The PDK used here is IHP SG13G2 with a modified .lib file: the timing, capacitance and power values were changed, while the .lef, .gds and wire RC files are unchanged. All results below are for the modified .lib, and differ from what the original PDK gives.

--- src/rtl/bitmap_dot_writer_if.sv ---
// Write port bundle from bitmap_dot_writer to the bitmap RAM.
// master: the writer drives strobe, address, data and its busy flag.
// slave : the RAM side (or an observer) samples them.
`timescale 1ns/1ps
interface bitmap_dot_writer_if #(
  parameter int AW = 14
);
  logic          wr_en;
  logic [AW-1:0] wr_addr;
  logic [7:0]    wr_data;
  logic          busy;

  modport master (output wr_en, wr_addr, wr_data, busy);
  modport slave  (input  wr_en, wr_addr, wr_data, busy);
endinterface

--- src/rtl/bitmap_dot_writer.sv ---
// bitmap_dot_writer: write-side stage for the bitmap RAM read by bitmap_gen.
// Clears the whole bitmap, then on every frame tick moves a bouncing dot by
// one pixel per axis and writes it (colour from sw[2:0], RGB332).
// A debounced btn press clears the screen again and restarts the dot.
// Optional feature macro: BITMAP_TRAIL_EN -- skip the erase write so the dot
// leaves a trail (one write per frame instead of two).
`timescale 1ns/1ps
module bitmap_dot_writer #(
  parameter int   BMP_XW    = 7,
  parameter int   BMP_YW    = 7,
  parameter int   DB_CYCLES = 800000,
  parameter logic VSYNC_ACT = 1'b0
) (
  input  logic                clk,
  input  logic                rst_n,
  input  logic                btn,
  input  logic [2:0]          sw,
  input  logic                vsync,
  bitmap_dot_writer_if.master wr
);

  localparam int AW  = BMP_XW + BMP_YW;
  localparam int DBW = (DB_CYCLES > 2) ? $clog2(DB_CYCLES) : 1;

  localparam logic [AW-1:0]     LAST_ADDR = '1;
  localparam logic [BMP_XW-1:0] X_MAX     = '1;
  localparam logic [BMP_YW-1:0] Y_MAX     = '1;
  localparam logic [DBW-1:0]    DB_LAST   = DBW'(DB_CYCLES - 1);

  typedef enum logic [2:0] {
    CLEAR = 3'd0,
    WAIT  = 3'd1,
    ERASE = 3'd2,
    MOVE  = 3'd3,
    DRAW  = 3'd4
  } state_t;

  // RGB332 expansion of the 3-bit switch colour: each switch fills one field.
  function automatic logic [7:0] colour(input logic [2:0] s);
    return {{3{s[2]}}, {3{s[1]}}, {2{s[0]}}};
  endfunction

  // One bounce step on the x axis; returns {forward, new position}.
  function automatic logic [BMP_XW:0] step_x(input logic fwd,
                                             input logic [BMP_XW-1:0] pos);
    logic [BMP_XW:0] r;
    if (fwd && pos == X_MAX)       r = {1'b0, X_MAX - BMP_XW'(1)};
    else if (!fwd && pos == '0)    r = {1'b1, BMP_XW'(1)};
    else if (fwd)                  r = {1'b1, pos + BMP_XW'(1)};
    else                           r = {1'b0, pos - BMP_XW'(1)};
    return r;
  endfunction

  // One bounce step on the y axis; returns {forward, new position}.
  function automatic logic [BMP_YW:0] step_y(input logic fwd,
                                             input logic [BMP_YW-1:0] pos);
    logic [BMP_YW:0] r;
    if (fwd && pos == Y_MAX)       r = {1'b0, Y_MAX - BMP_YW'(1)};
    else if (!fwd && pos == '0)    r = {1'b1, BMP_YW'(1)};
    else if (fwd)                  r = {1'b1, pos + BMP_YW'(1)};
    else                           r = {1'b0, pos - BMP_YW'(1)};
    return r;
  endfunction

  // ---------------------------------------------------------------------
  // Frame tick
  // ---------------------------------------------------------------------
  logic vsync_d;
  logic tick;

  // Registered edge detect: tick pulses once when vsync enters its active level.
  always_ff @(posedge clk or negedge rst_n) begin
    if (!rst_n) begin
      vsync_d <= ~VSYNC_ACT;
      tick    <= 1'b0;
    end else begin
      vsync_d <= vsync;
      tick    <= (vsync == VSYNC_ACT) && (vsync_d != VSYNC_ACT);
    end
  end

  // ---------------------------------------------------------------------
  // Button synchroniser and debounce
  // ---------------------------------------------------------------------
  logic           btn_s1;
  logic           btn_s2;
  logic [DBW-1:0] db_cnt;
  logic           btn_stable;
  logic           btn_stable_d;
  logic           press;

  // Two-flop synchroniser, then a level that only follows the synced input
  // after it has differed from it for DB_CYCLES consecutive cycles.
  always_ff @(posedge clk or negedge rst_n) begin
    if (!rst_n) begin
      btn_s1       <= 1'b0;
      btn_s2       <= 1'b0;
      db_cnt       <= '0;
      btn_stable   <= 1'b0;
      btn_stable_d <= 1'b0;
    end else begin
      btn_s1       <= btn;
      btn_s2       <= btn_s1;
      btn_stable_d <= btn_stable;
      if (btn_s2 == btn_stable) begin
        db_cnt <= '0;
      end else if (db_cnt == DB_LAST) begin
        btn_stable <= btn_s2;
        db_cnt     <= '0;
      end else begin
        db_cnt <= db_cnt + DBW'(1);
      end
    end
  end

  assign press = btn_stable & ~btn_stable_d;

  // ---------------------------------------------------------------------
  // Control FSM with registered write port
  // ---------------------------------------------------------------------
  state_t              state,   state_n;
  logic [AW-1:0]       cnt,     cnt_n;
  logic [BMP_XW-1:0]   x,       x_n;
  logic [BMP_YW-1:0]   y,       y_n;
  logic                dx,      dx_n;
  logic                dy,      dy_n;
  logic                wr_en_r, wr_en_n;
  logic [AW-1:0]       addr_r,  addr_n;
  logic [7:0]          data_r,  data_n;
  logic                busy_r,  busy_n;
  logic                clearing;

  // Next-state and next-output decode. Each state's write is issued on the
  // edge that leaves it, so the port shows it during the following cycle.
  // A press in WAIT issues clear address 0 on the same edge, which keeps busy
  // one cycle behind the debounced press.
  always_comb begin
    state_n  = state;
    cnt_n    = cnt;
    x_n      = x;
    y_n      = y;
    dx_n     = dx;
    dy_n     = dy;
    wr_en_n  = 1'b0;
    addr_n   = addr_r;
    data_n   = data_r;
    busy_n   = 1'b0;
    clearing = (state == CLEAR) || (state == WAIT && press);

    if (clearing) begin
      wr_en_n = 1'b1;
      addr_n  = cnt;
      data_n  = 8'h00;
      busy_n  = 1'b1;
      if (cnt == LAST_ADDR) begin
        cnt_n   = '0;
        state_n = WAIT;
      end else begin
        cnt_n   = cnt + AW'(1);
        state_n = CLEAR;
      end
      if (state == WAIT) begin
        x_n  = '0;
        y_n  = '0;
        dx_n = 1'b1;
        dy_n = 1'b1;
      end
    end else begin
      case (state)
        WAIT: begin
          if (tick) begin
`ifdef BITMAP_TRAIL_EN
            state_n = MOVE;
`else
            state_n = ERASE;
`endif
          end
        end
        ERASE: begin
          wr_en_n = 1'b1;
          addr_n  = {y, x};
          data_n  = 8'h00;
          state_n = MOVE;
        end
        MOVE: begin
          {dx_n, x_n} = step_x(dx, x);
          {dy_n, y_n} = step_y(dy, y);
          state_n     = DRAW;
        end
        DRAW: begin
          wr_en_n = 1'b1;
          addr_n  = {y, x};
          data_n  = colour(sw);
          state_n = WAIT;
        end
        default: begin
          state_n = CLEAR;
        end
      endcase
    end
  end

  // State, dot position and write port registers.
  always_ff @(posedge clk or negedge rst_n) begin
    if (!rst_n) begin
      state   <= CLEAR;
      cnt     <= '0;
      x       <= '0;
      y       <= '0;
      dx      <= 1'b1;
      dy      <= 1'b1;
      wr_en_r <= 1'b0;
      addr_r  <= '0;
      data_r  <= '0;
      busy_r  <= 1'b0;
    end else begin
      state   <= state_n;
      cnt     <= cnt_n;
      x       <= x_n;
      y       <= y_n;
      dx      <= dx_n;
      dy      <= dy_n;
      wr_en_r <= wr_en_n;
      addr_r  <= addr_n;
      data_r  <= data_n;
      busy_r  <= busy_n;
    end
  end

  assign wr.wr_en   = wr_en_r;
  assign wr.wr_addr = addr_r;
  assign wr.wr_data = data_r;
  assign wr.busy    = busy_r;

endmodule

--- src/flat_wrapper.sv ---
// flat-port wrapper written by rule: the top's interface ports become plain ports
module bitmap_dot_writer_flat 
#(
  parameter int   BMP_XW    = 7,
  parameter int   BMP_YW    = 7,
  parameter int   DB_CYCLES = 800000,
  parameter logic VSYNC_ACT = 1'b0
)
  (clk, rst_n, btn, sw, vsync, wr_wr_en, wr_wr_addr, wr_wr_data, wr_busy);
  bitmap_dot_writer_if #(.AW(14)) wr_i ();
  input  logic clk;
  input  logic rst_n;
  input  logic btn;
  input  logic [2:0] sw;
  input  logic vsync;
  output wire logic [$bits(wr_i.wr_en)-1:0] wr_wr_en;
  output wire logic [$bits(wr_i.wr_addr)-1:0] wr_wr_addr;
  output wire logic [$bits(wr_i.wr_data)-1:0] wr_wr_data;
  output wire logic [$bits(wr_i.busy)-1:0] wr_busy;
  assign wr_wr_en = wr_i.wr_en;
  assign wr_wr_addr = wr_i.wr_addr;
  assign wr_wr_data = wr_i.wr_data;
  assign wr_busy = wr_i.busy;
  bitmap_dot_writer #(.BMP_XW(BMP_XW), .BMP_YW(BMP_YW), .DB_CYCLES(DB_CYCLES), .VSYNC_ACT(VSYNC_ACT)) u_core (.clk(clk), .rst_n(rst_n), .btn(btn), .sw(sw), .vsync(vsync), .wr(wr_i));
endmodule
--- config.mk ---
export PLATFORM = ihp-sg13g2
export DESIGN_NAME = bitmap_dot_writer_flat
export DESIGN_NICKNAME = d
export VERILOG_FILES = /design/src/rtl/bitmap_dot_writer_if.sv /design/src/rtl/bitmap_dot_writer.sv /design/src/flat_wrapper.sv
export SDC_FILE = /design/constraint.sdc
export NUM_CORES = 1
export LEC_CHECK = 0
export BUFFER_PORTS_ARGS = -buffer_cell sg13g2_buf_2
export CORE_MARGIN = 17
export CORE_UTILIZATION = 50
export CTS_BUF_LIST = sg13g2_buf_8 sg13g2_buf_16
export DETAILED_ROUTE_END_ITERATION = 8
export GPL_TIMING_DRIVEN = 0
export LIB_FILES = /design/modified/sg13g2_stdcell_typ_1p20V_25C.lib
export PLACE_DENSITY = 0.72
export SKIP_CTS_REPAIR_TIMING = 1
export SYNTH_ARGS = -nofsm -noshare
export SYNTH_HDL_FRONTEND = slang
export SYNTH_SLANG_ARGS = --single-unit
--- constraint.sdc ---
create_clock -name clk -period 1.33 [get_ports clk]
set_input_delay 0 -clock clk [delete_from_list [all_inputs] [get_ports clk]]
set_output_delay 0 -clock clk [all_outputs]
set_load 0.005 [all_outputs]
--- ihp-sg13g2_excerpts/config.mk ---
# Some lines of ihp-sg13g2/config.mk
# A value set with ?= is a default, which the design's own settings replace.
export DONT_USE_CELLS += \
sg13g2_lgcp_1 \
sg13g2_sighold \
sg13g2_slgcp_1 \
sg13g2_dfrbp_2
export CORE_MARGIN ?= 17.5
export PLACE_DENSITY ?= 0.65
export MIN_ROUTING_LAYER    ?= Metal2
export MAX_ROUTING_LAYER    ?= Metal5
--- ihp-sg13g2_excerpts/tech.lef ---
# Some lines of ihp-sg13g2/lef/sg13g2_tech.lef
LAYER Metal2
  TYPE ROUTING ;
  DIRECTION VERTICAL ;
  PITCH 0.48 ;
  WIDTH 0.20 ;
END Metal2
LAYER Metal3
  TYPE ROUTING ;
  DIRECTION HORIZONTAL ;
  PITCH 0.42 ;
  WIDTH 0.20 ;
END Metal3
LAYER Metal4
  TYPE ROUTING ;
  DIRECTION VERTICAL ;
  PITCH 0.48 ;
  WIDTH 0.20 ;
END Metal4
LAYER Metal5
  TYPE ROUTING ;
  DIRECTION HORIZONTAL ;
  PITCH 0.42 ;
  WIDTH 0.20 ;
END Metal5
# Some lines of ihp-sg13g2/lef/sg13g2_stdcell.lef
SITE CoreSite
  CLASS CORE ;
  SIZE 0.48 BY 3.78 ;
END CoreSite
--- ihp-sg13g2_excerpts/setRC.tcl ---
# Some lines of ihp-sg13g2/setRC.tcl
# kohm/um and pF/um, for estimates until the routed wires are extracted.
set_layer_rc -layer Metal2 -resistance 2.53519E-03 -capacitance 1.69121E-04
set_layer_rc -layer Metal3 -resistance 1.54329E-03 -capacitance 1.82832E-04
set_layer_rc -layer Metal4 -resistance 6.31424E-04 -capacitance 1.66454E-04
set_layer_rc -layer Metal5 -resistance 6.84051E-04 -capacitance 8.57431E-05
set_wire_rc -signal -resistance 2.07259E-03 -capacitance 1.73072E-04
set_wire_rc -clock -resistance 2.48603E-03 -capacitance 1.44812E-04
--- ihp-sg13g2_excerpts/modified/cells.lib ---
/* modified .lib: these are not the original PDK's values */
/* An excerpt, not the whole library; the values are the modified ones that the flow read. Cells:
   for some kinds of gate, the type with the most total area after synthesis of the first run. It
   also covers part of the worst setup path after layout of the first run. Some of that path's arcs
   have their delay table, with only the index points near the path's slews and loads. The other
   tables are samples, cut to their first index points. Other cells, attributes and tables are
   omitted. */
/* /design/modified/sg13g2_stdcell_typ_1p20V_25C.lib (modified) */
library (sg13g2_stdcell_typ_1p20V_25C) {
  delay_model : table_lookup;
  capacitive_load_unit (1,pf);
  leakage_power_unit : "1pW";
  time_unit : "1ns";
  voltage_unit : "1V";
  nom_voltage : 1.2;
  power_lut_template (POWER_7x7ds1) {
    variable_1 : input_transition_time;
    variable_2 : total_output_net_capacitance;
  }
  lu_table_template (TIMING_DELAY_7x7ds1) {
    variable_1 : input_net_transition;
    variable_2 : total_output_net_capacitance;
  }
  power_lut_template (passive_POWER_7x1ds1) {
    variable_1 : input_transition_time;
  }
  cell (sg13g2_a21oi_1) {
    area : 9.072;
    cell_leakage_power : 97.3055;
    pin (Y) {
      direction : "output";
      function : "!((A1*A2)+B1)";
      timing () {
        related_pin : "A1";
        timing_sense : negative_unate;
        timing_type : combinational;
        cell_rise (TIMING_DELAY_7x7ds1) {
          index_1 ("0.0186, 0.0966, 0.174");
          index_2 ("0.001, 0.0234, 0.039");
          values ( \
            "0.0431574, 0.164407, 0.247237", \
            "0.066836, 0.194269, 0.277489", \
            "0.0797977, 0.219376, 0.303655" \
          );
        }
      }
    }
    pin (A1) {
      direction : "input";
      capacitance : 0.00259197;
    }
    pin (A2) {
      direction : "input";
      capacitance : 0.00262256;
    }
    pin (B1) {
      direction : "input";
      capacitance : 0.00247533;
    }
  }
  cell (sg13g2_and3_1) {
    area : 12.7008;
    pin (X) {
      direction : "output";
      function : "(A*B*C)";
      timing () {
        related_pin : "C";
        timing_sense : positive_unate;
        timing_type : combinational;
        cell_fall (TIMING_DELAY_7x7ds1) {
          index_1 ("0.0186, 0.0966");
          index_2 ("0.001, 0.0234");
          values ( \
            "0.0490786, 0.0907437", \
            "0.0763946, 0.11857" \
          );
        }
      }
    }
    pin (A) {
      direction : "input";
      capacitance : 0.00278929;
    }
    pin (B) {
      direction : "input";
      capacitance : 0.00276585;
    }
    pin (C) {
      direction : "input";
      capacitance : 0.00277473;
    }
  }
  cell (sg13g2_and4_1) {
    area : 14.5152;
    cell_leakage_power : 153.428;
    pin (X) {
      direction : "output";
      function : "(A*B*C*D)";
    }
    pin (A) {
      direction : "input";
      capacitance : 0.00260675;
    }
    pin (B) {
      direction : "input";
      capacitance : 0.00274537;
    }
    pin (C) {
      direction : "input";
      capacitance : 0.00274031;
    }
    pin (D) {
      direction : "input";
      capacitance : 0.00274907;
    }
  }
  cell (sg13g2_buf_1) {
    area : 7.2576;
    cell_leakage_power : 145.618;
    pin (X) {
      direction : "output";
      function : "A";
      timing () {
        related_pin : "A";
        timing_sense : positive_unate;
        timing_type : combinational;
        cell_rise (TIMING_DELAY_7x7ds1) {
          index_1 ("0.0186, 0.0966, 0.174, 0.3294");
          index_2 ("0.001, 0.0234, 0.039");
          values ( \
            "0.0268385, 0.0622701, 0.0858011", \
            "0.0448061, 0.0805831, 0.104152", \
            "0.0560455, 0.0922207, 0.115745", \
            "0.0717703, 0.10946, 0.13294" \
          );
        }
      }
    }
    pin (A) {
      direction : "input";
      capacitance : 0.0024671;
    }
  }
  cell (sg13g2_dfrbpq_1) {
    area : 48.9888;
    cell_leakage_power : 377.782;
    pin (Q) {
      direction : "output";
      function : "IQ";
      timing () {
        related_pin : "CLK";
        timing_sense : non_unate;
        timing_type : rising_edge;
        cell_rise (TIMING_DELAY_7x7ds1) {
          index_1 ("0.0186, 0.0966");
          index_2 ("0.0234, 0.039");
          values ( \
            "0.168383, 0.201303", \
            "0.197374, 0.230382" \
          );
        }
      }
    }
    pin (CLK) {
      direction : "input";
      capacitance : 0.00312974;
      internal_power () {
        rise_power (passive_POWER_7x1ds1) {
          index_1 ("0.0186, 0.0966");
          values ( \
            "0.0154655, 0.0149247" \
          );
        }
      }
    }
    pin (D) {
      direction : "input";
      capacitance : 0.00160417;
    }
    pin (RESET_B) {
      direction : "input";
      capacitance : 0.00574793;
    }
    ff (IQ,IQN) {
      clear : "RESET_B'";
      clocked_on : "CLK";
      next_state : "D";
    }
  }
  cell (sg13g2_inv_1) {
    area : 5.4432;
    cell_leakage_power : 74.9738;
    pin (Y) {
      direction : "output";
      function : "!(A)";
      timing () {
        related_pin : "A";
        timing_sense : negative_unate;
        timing_type : combinational;
        cell_rise (TIMING_DELAY_7x7ds1) {
          index_1 ("0.0186, 0.0966");
          index_2 ("0.0234, 0.039");
          values ( \
            "0.0747093, 0.112761", \
            "0.112094, 0.151661" \
          );
        }
      }
    }
    pin (A) {
      direction : "input";
      capacitance : 0.00223661;
    }
  }
  cell (sg13g2_mux2_1) {
    area : 18.144;
    cell_leakage_power : 214.315;
    pin (X) {
      direction : "output";
      function : "(!S*A0)+(S*A1)";
      timing () {
        related_pin : "A0";
        timing_sense : positive_unate;
        timing_type : combinational;
        cell_rise (TIMING_DELAY_7x7ds1) {
          index_1 ("0.0186, 0.0966");
          index_2 ("0.001, 0.0234, 0.039");
          values ( \
            "0.0451022, 0.0854183, 0.11076", \
            "0.0653764, 0.105882, 0.131279" \
          );
        }
      }
      internal_power () {
        related_pin : "S";
        rise_power (POWER_7x7ds1) {
          index_1 ("0.0186, 0.0966");
          index_2 ("0.001, 0.0234");
          values ( \
            "0.00916754, 0.00955194", \
            "0.00907528, 0.0094402" \
          );
        }
      }
    }
    pin (A0) {
      direction : "input";
      capacitance : 0.00219663;
    }
    pin (A1) {
      direction : "input";
      capacitance : 0.00227884;
    }
    pin (S) {
      direction : "input";
      capacitance : 0.00398974;
    }
  }
  cell (sg13g2_nand4_1) {
    area : 10.8864;
    cell_leakage_power : 100.729;
    pin (Y) {
      direction : "output";
      function : "!(A*B*C*D)";
      timing () {
        related_pin : "A";
        timing_sense : negative_unate;
        timing_type : combinational;
        cell_fall (TIMING_DELAY_7x7ds1) {
          index_1 ("0.0186, 0.0966");
          index_2 ("0.001, 0.0234");
          values ( \
            "0.0291425, 0.120467", \
            "0.0424747, 0.137446" \
          );
        }
      }
    }
    pin (A) {
      direction : "input";
      capacitance : 0.00298587;
    }
    pin (B) {
      direction : "input";
      capacitance : 0.00313075;
    }
    pin (C) {
      direction : "input";
      capacitance : 0.00315023;
    }
    pin (D) {
      direction : "input";
      capacitance : 0.00311931;
    }
  }
  cell (sg13g2_nor2_1) {
    area : 7.2576;
    cell_leakage_power : 118.581;
    pin (Y) {
      direction : "output";
      function : "!(A+B)";
      timing () {
        related_pin : "A";
        timing_sense : negative_unate;
        timing_type : combinational;
        cell_rise (TIMING_DELAY_7x7ds1) {
          index_1 ("0.0186, 0.0966");
          index_2 ("0.001, 0.0234");
          values ( \
            "0.0218129, 0.0899168", \
            "0.0341175, 0.106101" \
          );
        }
      }
    }
    pin (A) {
      direction : "input";
      capacitance : 0.00307109;
    }
    pin (B) {
      direction : "input";
      capacitance : 0.00294825;
    }
  }
  cell (sg13g2_o21ai_1) {
    area : 9.072;
    cell_leakage_power : 125.374;
    pin (Y) {
      direction : "output";
      function : "!((A1+A2)*B1)";
      timing () {
        related_pin : "A1";
        timing_sense : negative_unate;
        timing_type : combinational;
        cell_rise (TIMING_DELAY_7x7ds1) {
          index_1 ("0.0186, 0.0966");
          index_2 ("0.001, 0.0234, 0.039");
          values ( \
            "0.0528048, 0.176665, 0.261477", \
            "0.0753252, 0.202265, 0.287301" \
          );
        }
      }
    }
    pin (A1) {
      direction : "input";
      capacitance : 0.00370871;
    }
    pin (A2) {
      direction : "input";
      capacitance : 0.00367466;
    }
    pin (B1) {
      direction : "input";
      capacitance : 0.00353059;
    }
  }
  cell (sg13g2_or2_1) {
    area : 9.072;
    cell_leakage_power : 163.151;
    pin (X) {
      direction : "output";
      function : "(A+B)";
      timing () {
        related_pin : "A";
        timing_sense : positive_unate;
        timing_type : combinational;
        cell_fall (TIMING_DELAY_7x7ds1) {
          index_1 ("0.0186, 0.0966, 0.174");
          index_2 ("0.001, 0.0234");
          values ( \
            "0.0472914, 0.0802618", \
            "0.0622649, 0.0956546", \
            "0.0727234, 0.106971" \
          );
        }
      }
    }
    pin (A) {
      direction : "input";
      capacitance : 0.00227125;
    }
    pin (B) {
      direction : "input";
      capacitance : 0.00211335;
    }
  }
  cell (sg13g2_xnor2_1) {
    area : 14.5152;
    cell_leakage_power : 144.128;
    pin (Y) {
      direction : "output";
      function : "!(A^B)";
      timing () {
        related_pin : "A";
        timing_sense : non_unate;
        timing_type : combinational;
        cell_rise (TIMING_DELAY_7x7ds1) {
          index_1 ("0.0186, 0.0966, 0.174");
          index_2 ("0.001, 0.0234, 0.039");
          values ( \
            "0.0386212, 0.132355, 0.196206", \
            "0.0581758, 0.155194, 0.219304", \
            "0.0703235, 0.174921, 0.239585" \
          );
        }
      }
      internal_power () {
        related_pin : "B";
        rise_power (POWER_7x7ds1) {
          index_1 ("0.0186, 0.0966, 0.174");
          index_2 ("0.001, 0.0234, 0.039");
          values ( \
            "0.0121706, 0.01212, 0.0118439", \
            "0.0116547, 0.0118959, 0.0118373", \
            "0.0116633, 0.0119173, 0.0118331" \
          );
        }
      }
    }
    pin (A) {
      direction : "input";
      capacitance : 0.00455365;
    }
    pin (B) {
      direction : "input";
      capacitance : 0.00412153;
    }
  }
}
# results with the modified .lib
# ---- The excerpt's cells in the synthesized netlist of the first run
# lib_cell n total_area_um2
set synth_cell_usage {}
lappend synth_cell_usage {dfrbpq_1 78 3821.1}
lappend synth_cell_usage {mux2_1 19 344.7}
lappend synth_cell_usage {xnor2_1 19 275.8}
lappend synth_cell_usage {nor2_1 37 268.5}
lappend synth_cell_usage {nand4_1 21 228.6}
lappend synth_cell_usage {a21oi_1 20 181.4}
lappend synth_cell_usage {o21ai_1 20 181.4}
lappend synth_cell_usage {inv_1 22 119.8}
lappend synth_cell_usage {buf_1 16 116.1}
lappend synth_cell_usage {and4_1 5 72.6}
lappend synth_cell_usage {and3_1 4 50.8}
lappend synth_cell_usage {or2_1 4 36.3}
lappend synth_cell_usage {{other types (14)} 119 1233.3}
lappend synth_cell_usage {total 384 6930.5}

# ---- Cell delays on the worst setup path of the routed design of the first run
# Extracted parasitics: loads include the wires, and delays are computed at the effective capacitance, not at the whole load.
dict set report layout_launch {
  path_kind {register to register}
  launch_clk_at_ns 0.1526
}
# lib_cell arc edge_in_out wire_delay_in_ns input_slew_ns fanout load_cap_pF cell_delay_ns
set layout_path_arcs {}
lappend layout_path_arcs {dfrbpq_1 CLK->Q rise->rise 0.0000 0.0127 8 0.0355 0.1914}
lappend layout_path_arcs {inv_1 A->Y rise->fall 0.0005 0.1133 5 0.0242 0.1117}
lappend layout_path_arcs {or2_1 A->X fall->fall 0.0003 0.0822 2 0.0119 0.0756}
lappend layout_path_arcs {inv_1 A->Y fall->rise 0.0002 0.0271 6 0.0313 0.0980}
lappend layout_path_arcs {buf_1 A->X rise->rise 0.0002 0.1156 3 0.0169 0.0729}
lappend layout_path_arcs {buf_1 A->X rise->rise 0.0001 0.0420 8 0.0382 0.0900}
lappend layout_path_arcs {nand4_1 A->Y rise->fall 0.0005 0.0870 1 0.0048 0.0570}
lappend layout_path_arcs {and3_1 C->X fall->fall 0.0000 0.0494 1 0.0059 0.0690}
lappend layout_path_arcs {o21ai_1 A1->Y fall->rise 0.0001 0.0217 1 0.0021 0.0598}
dict set report layout_path_end {
  arrival_time_ns 0.9797
  required_time_ns 1.3824
  path_slack_ns 0.4027
}

# results with the modified .lib
==> impl_metrics.py, run 1 <==
metrics = {
    "global_route": {
        "grt_pass1_vias": 2980,
        "overflow": 0,
        "grt_max_degree": 17,
        "grt_use_total_pct": 7.196,
        "antenna_found_initial": 0,
        "grt_pass1_wl_um": 19170,
    },
    "power": {
        "internal-power_mw": 7.042,
        "ir_worst_vdd_mv": 10.78,
        "leakage_nw": 339.9,
        "clkPwrFrac_pct": 42.7,
        "switching_share_pct": 10.74,
        "p_sw_uw": 847.2,
        "share_seq_of_total_power_pct": 56.4,
        "power_density_nw_per_um2": 969.0,
        "combPwrFrac_pct": 1.0,
    },
    "timing": {
        "final.setup.worst_slack_ns": 0.4027,
        "hold_viol_final": 0,
        "worst_pin_slew_ns": 0.2096,
        "slew_headroom_pct": 91.64,
        "skew_ns": 0.01119,
        "drv_fanout": 1,
        "fin_setup_tns_ns": 0,
        "slew_viol_final": 0,
        "fmax_ghz": 1.078,
        "fin_crit_sh_pct": 69.72,
        "period_needed_ns": 0.9273,
        "setup_viol": 0,
        "rsz0062_at_grt": "false",
    },
    "logic_synthesis": {
        "avgSynthCellArea_um2": 18.05,
        "syn_inst": 384,
        "synth_cell_types": 26,
        "synth_top_area_cell": "dfrbpq_1",
        "synthTopCellsByArea": "dfrbpq_1 (55%), mux2_1 (5.0%), xnor2_1 (4.0%)",
        "synth_area_um2": 6931,
        "ys.flop_type": "dfrbpq_1",
        "synth_top_area_share_pct": 55.13,
        "ys_top_cells_by_count": "dfrbpq_1 (78), nor2_1 (37), nand2_1 (26)",
        "synth.most_common_cell": "dfrbpq_1",
        "syn_nets": 391,
        "ys_ff_latch": 78,
        "ys_seq_area_share_pct": 55.13,
        "yosys_warnings": 1,
    },
    "final_layout": {
        "diodes": 0,
        "finish.instance_area_um2": 8141,
        "fin_util_pct": 61.30,
        "multiInputGateArea_um2": 2874,
        "regArea_um2": 3821,
        "drive_above_1_share_pct": 10.99,
        "syn2layout_area_growth_pct": 17.46,
        "fin_nets": 462,
        "fill_cells": 643,
    },
    "detailed_routing": {
        "drt_iter0_drc": 216,
        "metal4_length_um": 432,
        "first_pass_iters": 4,
        "finalWirelength_um": 11600,
        "wl_metal3_um": 4662,
        "vias_per_cell": 6.495,
        "avgRoutedWirePerCell_um": 25.49,
        "via_count": 2955,
        "drcViolationCount": 0,
        "route.layer.metal2.wl_um": 6502,
        "ant_nets": 0,
    },
    "die": {
        "die_w_um": 151.7,
        "fp.dieH_um": 151.7,
        "dieArea_um2": 23020,
        "fp.coreArea_um2": 13280,
        "tapCellCount": 0,
        "rows": 30,
        "io_pins": 31,
        "start_util_pct": 52.19,
    },
    "hold_path": {
        "holdCritPathClass": "in -> async",
    },
    "run_status": {
        "status": "finished, violations left",
        "violations": "max-fanout violations",
    },
    "clocking": {
        "cts_htree_levels": 4,
        "clock-sinks": 78,
        "root_buffer": "buf_8",
        "cts_tree": "built",
        "cts_buffers": 17,
        "clock_path_buffers": 2,
        "path_clk_slew_ns": 0.01,
        "clock_latency_ns": 0.16,
    },
    "placed_design": {
        "io_buffers": 30,
        "dp_worst_setup_slack_ns": 0.4092,
        "dp_hpwl_um": 8575,
        "gp_congestion": 0.4776,
        "dpl_cell_area_um2": 7348,
    },
    "worst_setup_path": {
        "critPathCaptureType": "flop",
        "cp-start-kind": "flop",
        "crit_path_max_incr_delay_ns": 0.19,
        "path_cells": "inv_1 > or2_1 > inv_1 > buf_1 > buf_1 > nand4_1 > and3_1 > o21ai_1",
        "critical_path_class": "reg -> reg",
        "cp_top_family": "buffers and inverters",
        "reg2reg_from": "u_core.state[1]",
        "cpMaxStageDelayCell": "dfrbpq_1",
        "worst_ep_arrival_time_ns": 0.98,
        "worstPathRequired_ns": 1.38,
        "setup.worst_path.start": "u_core.state[1]",
        "cp_num_buf_inv": 4,
        "crit_fanout": 8,
    },
    "run": {
        "maxCapViolCount": 0,
    },
}
[per-layer routing]
layer   track usage [%]  share of wire (%)  up-vias
Metal1                -                  -     1539
Metal3            10.23                 40       84
Metal2            19.66                 56     1332
Metal5                0                  0        -
Metal4          0.09858                3.7        0
[logic make-up after synthesis]
kind of cell / share of synthesized area, %
xor gates and xnor gates: 7.749
and+or+nand+nor: 19.92
buffers and inverters: 3.403
DFF: 55.13
AOI/OAI and AO/OA: 8.816
muxes: 4.974
[final cells by class]
type	count	share of cell area, %
Clock inverter	2	0.1337
Inverter	22	1.471
Multi-Input combinational cell	268	35.30
Clock buffer	17	9.204
Timing Repair Buffer	52	5.527
Sequential cell	78	46.94
Buffer	16	1.426
[final timing paths]
| path | end | slack (ns) | cells after the start |
|---|---|---|---|
| min in group clk | u_core.wr.wr_data[4] | 0.06 | 5 |
| worst max-delay path | u_core.x[4] | 0.40 | 8 |
| worst max register to register | u_core.x[4] | 0.40 | 8 |
| max in group asynchronous | u_core.cnt[2] | 0.98 | 4 |
| worst min-delay path | u_core.x[6] | 0.04 | 2 |
| worst min register to register | u_core.btn_s2 | 0.14 | 0 |
[stage by stage]
stage / hold slack (ns) / cells / total power, mW
after floorplan: 0.02449 / 384 / 4.482
after global placement: 0.05600 / 414 / 4.523
after detailed placement: 0.05586 / 434 / 4.537
after CTS: -0.1081 / 453 / 7.925
after global routing: 0.04040 / 455 / 8.023
final: 0.04329 / 455 / 7.889
[power groups by stage]
stage	Sequential [mW]	Clock [mW]	Combinational, mW
floorplan	4.47	0	0.0161
global placement	4.46	0	0.0586
detailed placement	4.46	0	0.0729
CTS	4.45	3.41	0.0732
global route	4.45	3.49	0.0847
finish	4.45	3.37	0.0762
[layout by cell type (no fill, tap or decap), types with 19 or more instances in the layout]
| master | n |
|---|---|
| buf_2 | 30 |
| buf_1 | 36 |
| a21oi_1 | 20 |
| xnor2_1 | 19 |
| dfrbpq_1 | 78 |
| nor2_1 | 37 |
| nand2_1 | 26 |
| mux2_1 | 19 |
| inv_1 | 24 |
| nand4_1 | 21 |
| o21ai_1 | 20 |
[registers in the layout, summed over array words and instances (netlist names)]
register,cells
u_core.db_cnt,20
u_core.cnt,14
u_core.wr.wr_addr,14
u_core.x,7
u_core.y,7
u_core.state,3
u_core.wr.wr_data,3
u_core.btn_s1,1
u_core.btn_s2,1
u_core.btn_stable,1
u_core.btn_stable_d,1
u_core.dx,1
u_core.dy,1
u_core.tick,1
u_core.vsync_d,1
u_core.wr.busy,1
u_core.wr.wr_en,1
Note: power is estimated with default switching activity, not from simulation.
==> run 2: changes to the inputs <==
PLACE_DENSITY = 0.74   (was 0.72)
clock period = 0.8 ns   (was 1.33 ns; I/O delays follow)
# results with the modified .lib
==> impl_metrics.py, run 2 (synthesized netlist as in run 1, its figures left out) <==
metrics = {
    "run_status": {
        "status": "finished, violations left",
        "violations": "max-fanout violations",
    },
    "timing": {
        "fmax_ghz": 1.290,
        "skew_ns": 0.006837,
        "fin_crit_sh_pct": 96.86,
        "slew_headroom_pct": 92.53,
        "drv_fanout": 1,
        "period_needed_ns": 0.7749,
        "setup_viol": 0,
        "worst_pin_slew_ns": 0.1872,
        "final.setup.worst_slack_ns": 0.02508,
        "hold_viol_final": 0,
        "slew_viol_final": 0,
    },
    "worst_setup_path": {
        "crit_fanout": 6,
        "critPathCaptureType": "flop",
        "worst_r2r_path_depth": 7,
        "cp_num_buf_inv": 2,
        "cp_top_family": "simple AND/OR/NAND/NOR gates",
        "worst_ep_arrival_time_ns": 0.84,
        "cpMaxStageDelayCell": "dfrbpq_1",
        "path_cells": "nand2b_1 > a21oi_2 > buf_1 > nand4_1 > buf_4 > nor4_2 > a21o_1",
        "worstSetupPathDepth": 7,
        "worstPathRequired_ns": 0.86,
        "cp-start-kind": "flop",
        "critical_path_class": "reg -> reg",
        "crit_path_max_incr_delay_ns": 0.15,
    },
    "final_layout": {
        "diodes": 0,
        "layout_common_cells": "dfrbpq_1 (73), buf_1 (43), nor2_1 (36), buf_2 (36), nand2_1 (26)",
        "fin_nets": 478,
        "syn2layout_area_growth_pct": 20.18,
        "largest_reg_flops": 20,
        "final_common_cell": "dfrbpq_1",
        "top_register": "u_core.db_cnt",
        "fill_cells": 658,
        "drive_above_1_share_pct": 15.07,
        "finish.instance_area_um2": 8330,
    },
    "die": {
        "rows": 30,
        "die_w_um": 151.7,
        "fp.dieH_um": 151.7,
        "io_pins": 31,
        "start_util_pct": 52.19,
        "tapCellCount": 0,
        "dieArea_um2": 23020,
        "fp.coreArea_um2": 13280,
    },
    "power": {
        "leakage_nw": 331.3,
        "combPwrFrac_pct": 1.0,
        "internal-power_mw": 11.71,
        "p_sw_mw": 1.423,
        "ir_worst_vdd_mv": 29.40,
        "power_density_nw_per_um2": 1577,
        "share_seq_of_total_power_pct": 56.3,
        "clkPwrFrac_pct": 42.7,
        "total_power_mw": 13.13,
        "switching_share_pct": 10.84,
    },
    "clocking": {
        "clock-sinks": 78,
        "clock_latency_ns": 0.15,
        "cts_buffers": 17,
        "path_clk_slew_ns": 0.01,
        "clock_path_buffers": 2,
        "root_buffer": "buf_8",
        "cts_htree_levels": 4,
        "cts_tree": "built",
    },
    "placed_design": {
        "dpl_cell_area_um2": 7363,
        "dp_worst_setup_slack_ns": -0.1139,
        "gp_congestion": 0.5098,
        "dp_hpwl_um": 8273,
        "io_buffers": 30,
    },
    "detailed_routing": {
        "first_pass_iters": 4,
        "avgRoutedWirePerCell_um": 24.94,
        "drcViolationCount": 0,
        "drt_iter0_drc": 250,
        "vias_per_cell": 6.374,
        "via_count": 3002,
        "finalWirelength_um": 11750,
        "ant_nets": 0,
    },
    "global_route": {
        "overflow": 0,
        "grt_max_degree": 17,
        "antenna_found_initial": 0,
        "grt_use_total_pct": 7.179,
        "grt_pass1_wl_um": 19090,
        "grt_pass1_vias": 3025,
    },
    "run": {
        "maxCapViolCount": 0,
    },
    "hold_path": {
        "whs_path_depth": 5,
        "holdCritPathClass": "in -> reg",
    },
}
[run 2: cell type report]
class	instances	area, µm²	area share [%]
Clock inverter	2	10.89	0.1307
Timing Repair Buffer	68	593.3	7.123
Inverter	22	127.0	1.525
Sequential cell	78	3830	45.98
Clock buffer	17	749.3	8.996
Multi-Input combinational cell	268	2898	34.79
Buffer	16	121.6	1.459
[run 2: routing by layer]
metal	up-vias	routed length, µm	global-route usage, %
Metal1	1568	-	-
Metal3	69	5374	11.51
Metal2	1365	6019	17.98
Metal5	-	0	0
Metal4	0	355	0
[run 2: per-stage QoR]
step | util [%] | setup TNS [ns] | std cells | hold WS (ns)
finish | 62.72 | 0 | 471 | 0.05373
global placement | 54.24 | -0.4263 | 414 | 0.05579
floorplan | - | 0 | 384 | 0.02449
detailed placement | 55.44 | -1.715 | 436 | 0.05684
global route | 62.72 | -0.07853 | 471 | 0.05230
CTS | 61.16 | -1.944 | 455 | -0.1028
[run 2: final timing paths]
kind                            slack [ns]              endpoint         startpoint
worst max-delay path                  0.03       u_core.state[0]  u_core.btn_stable
worst min-delay path                  0.05  u_core.wr.wr_data[4]              sw[1]
worst max register to register        0.03       u_core.state[0]  u_core.btn_stable
worst min register to register        0.16         u_core.btn_s2      u_core.btn_s1
max in group asynchronous             0.49         u_core.btn_s2              rst_n
min in group asynchronous             0.13           u_core.y[3]              rst_n
[run 2: power by group through the flow]
stage               Clock, mW  Combinational [mW]  Sequential (mW)
detailed placement          0               0.123             7.42
global route             5.81               0.144             7.39
floorplan                   0              0.0268             7.42
global placement            0              0.0971             7.42
CTS                      5.67               0.124             7.39
finish                   5.61               0.129             7.40
[run 2: worst reg2reg max path, stage by stage, from the launching register on]
cell      delay [ns]
dfrbpq_1        0.15
nand2b_1        0.06
a21oi_2         0.10
buf_1           0.07
nand4_1         0.07
buf_4           0.06
nor4_2          0.08
a21o_1          0.10
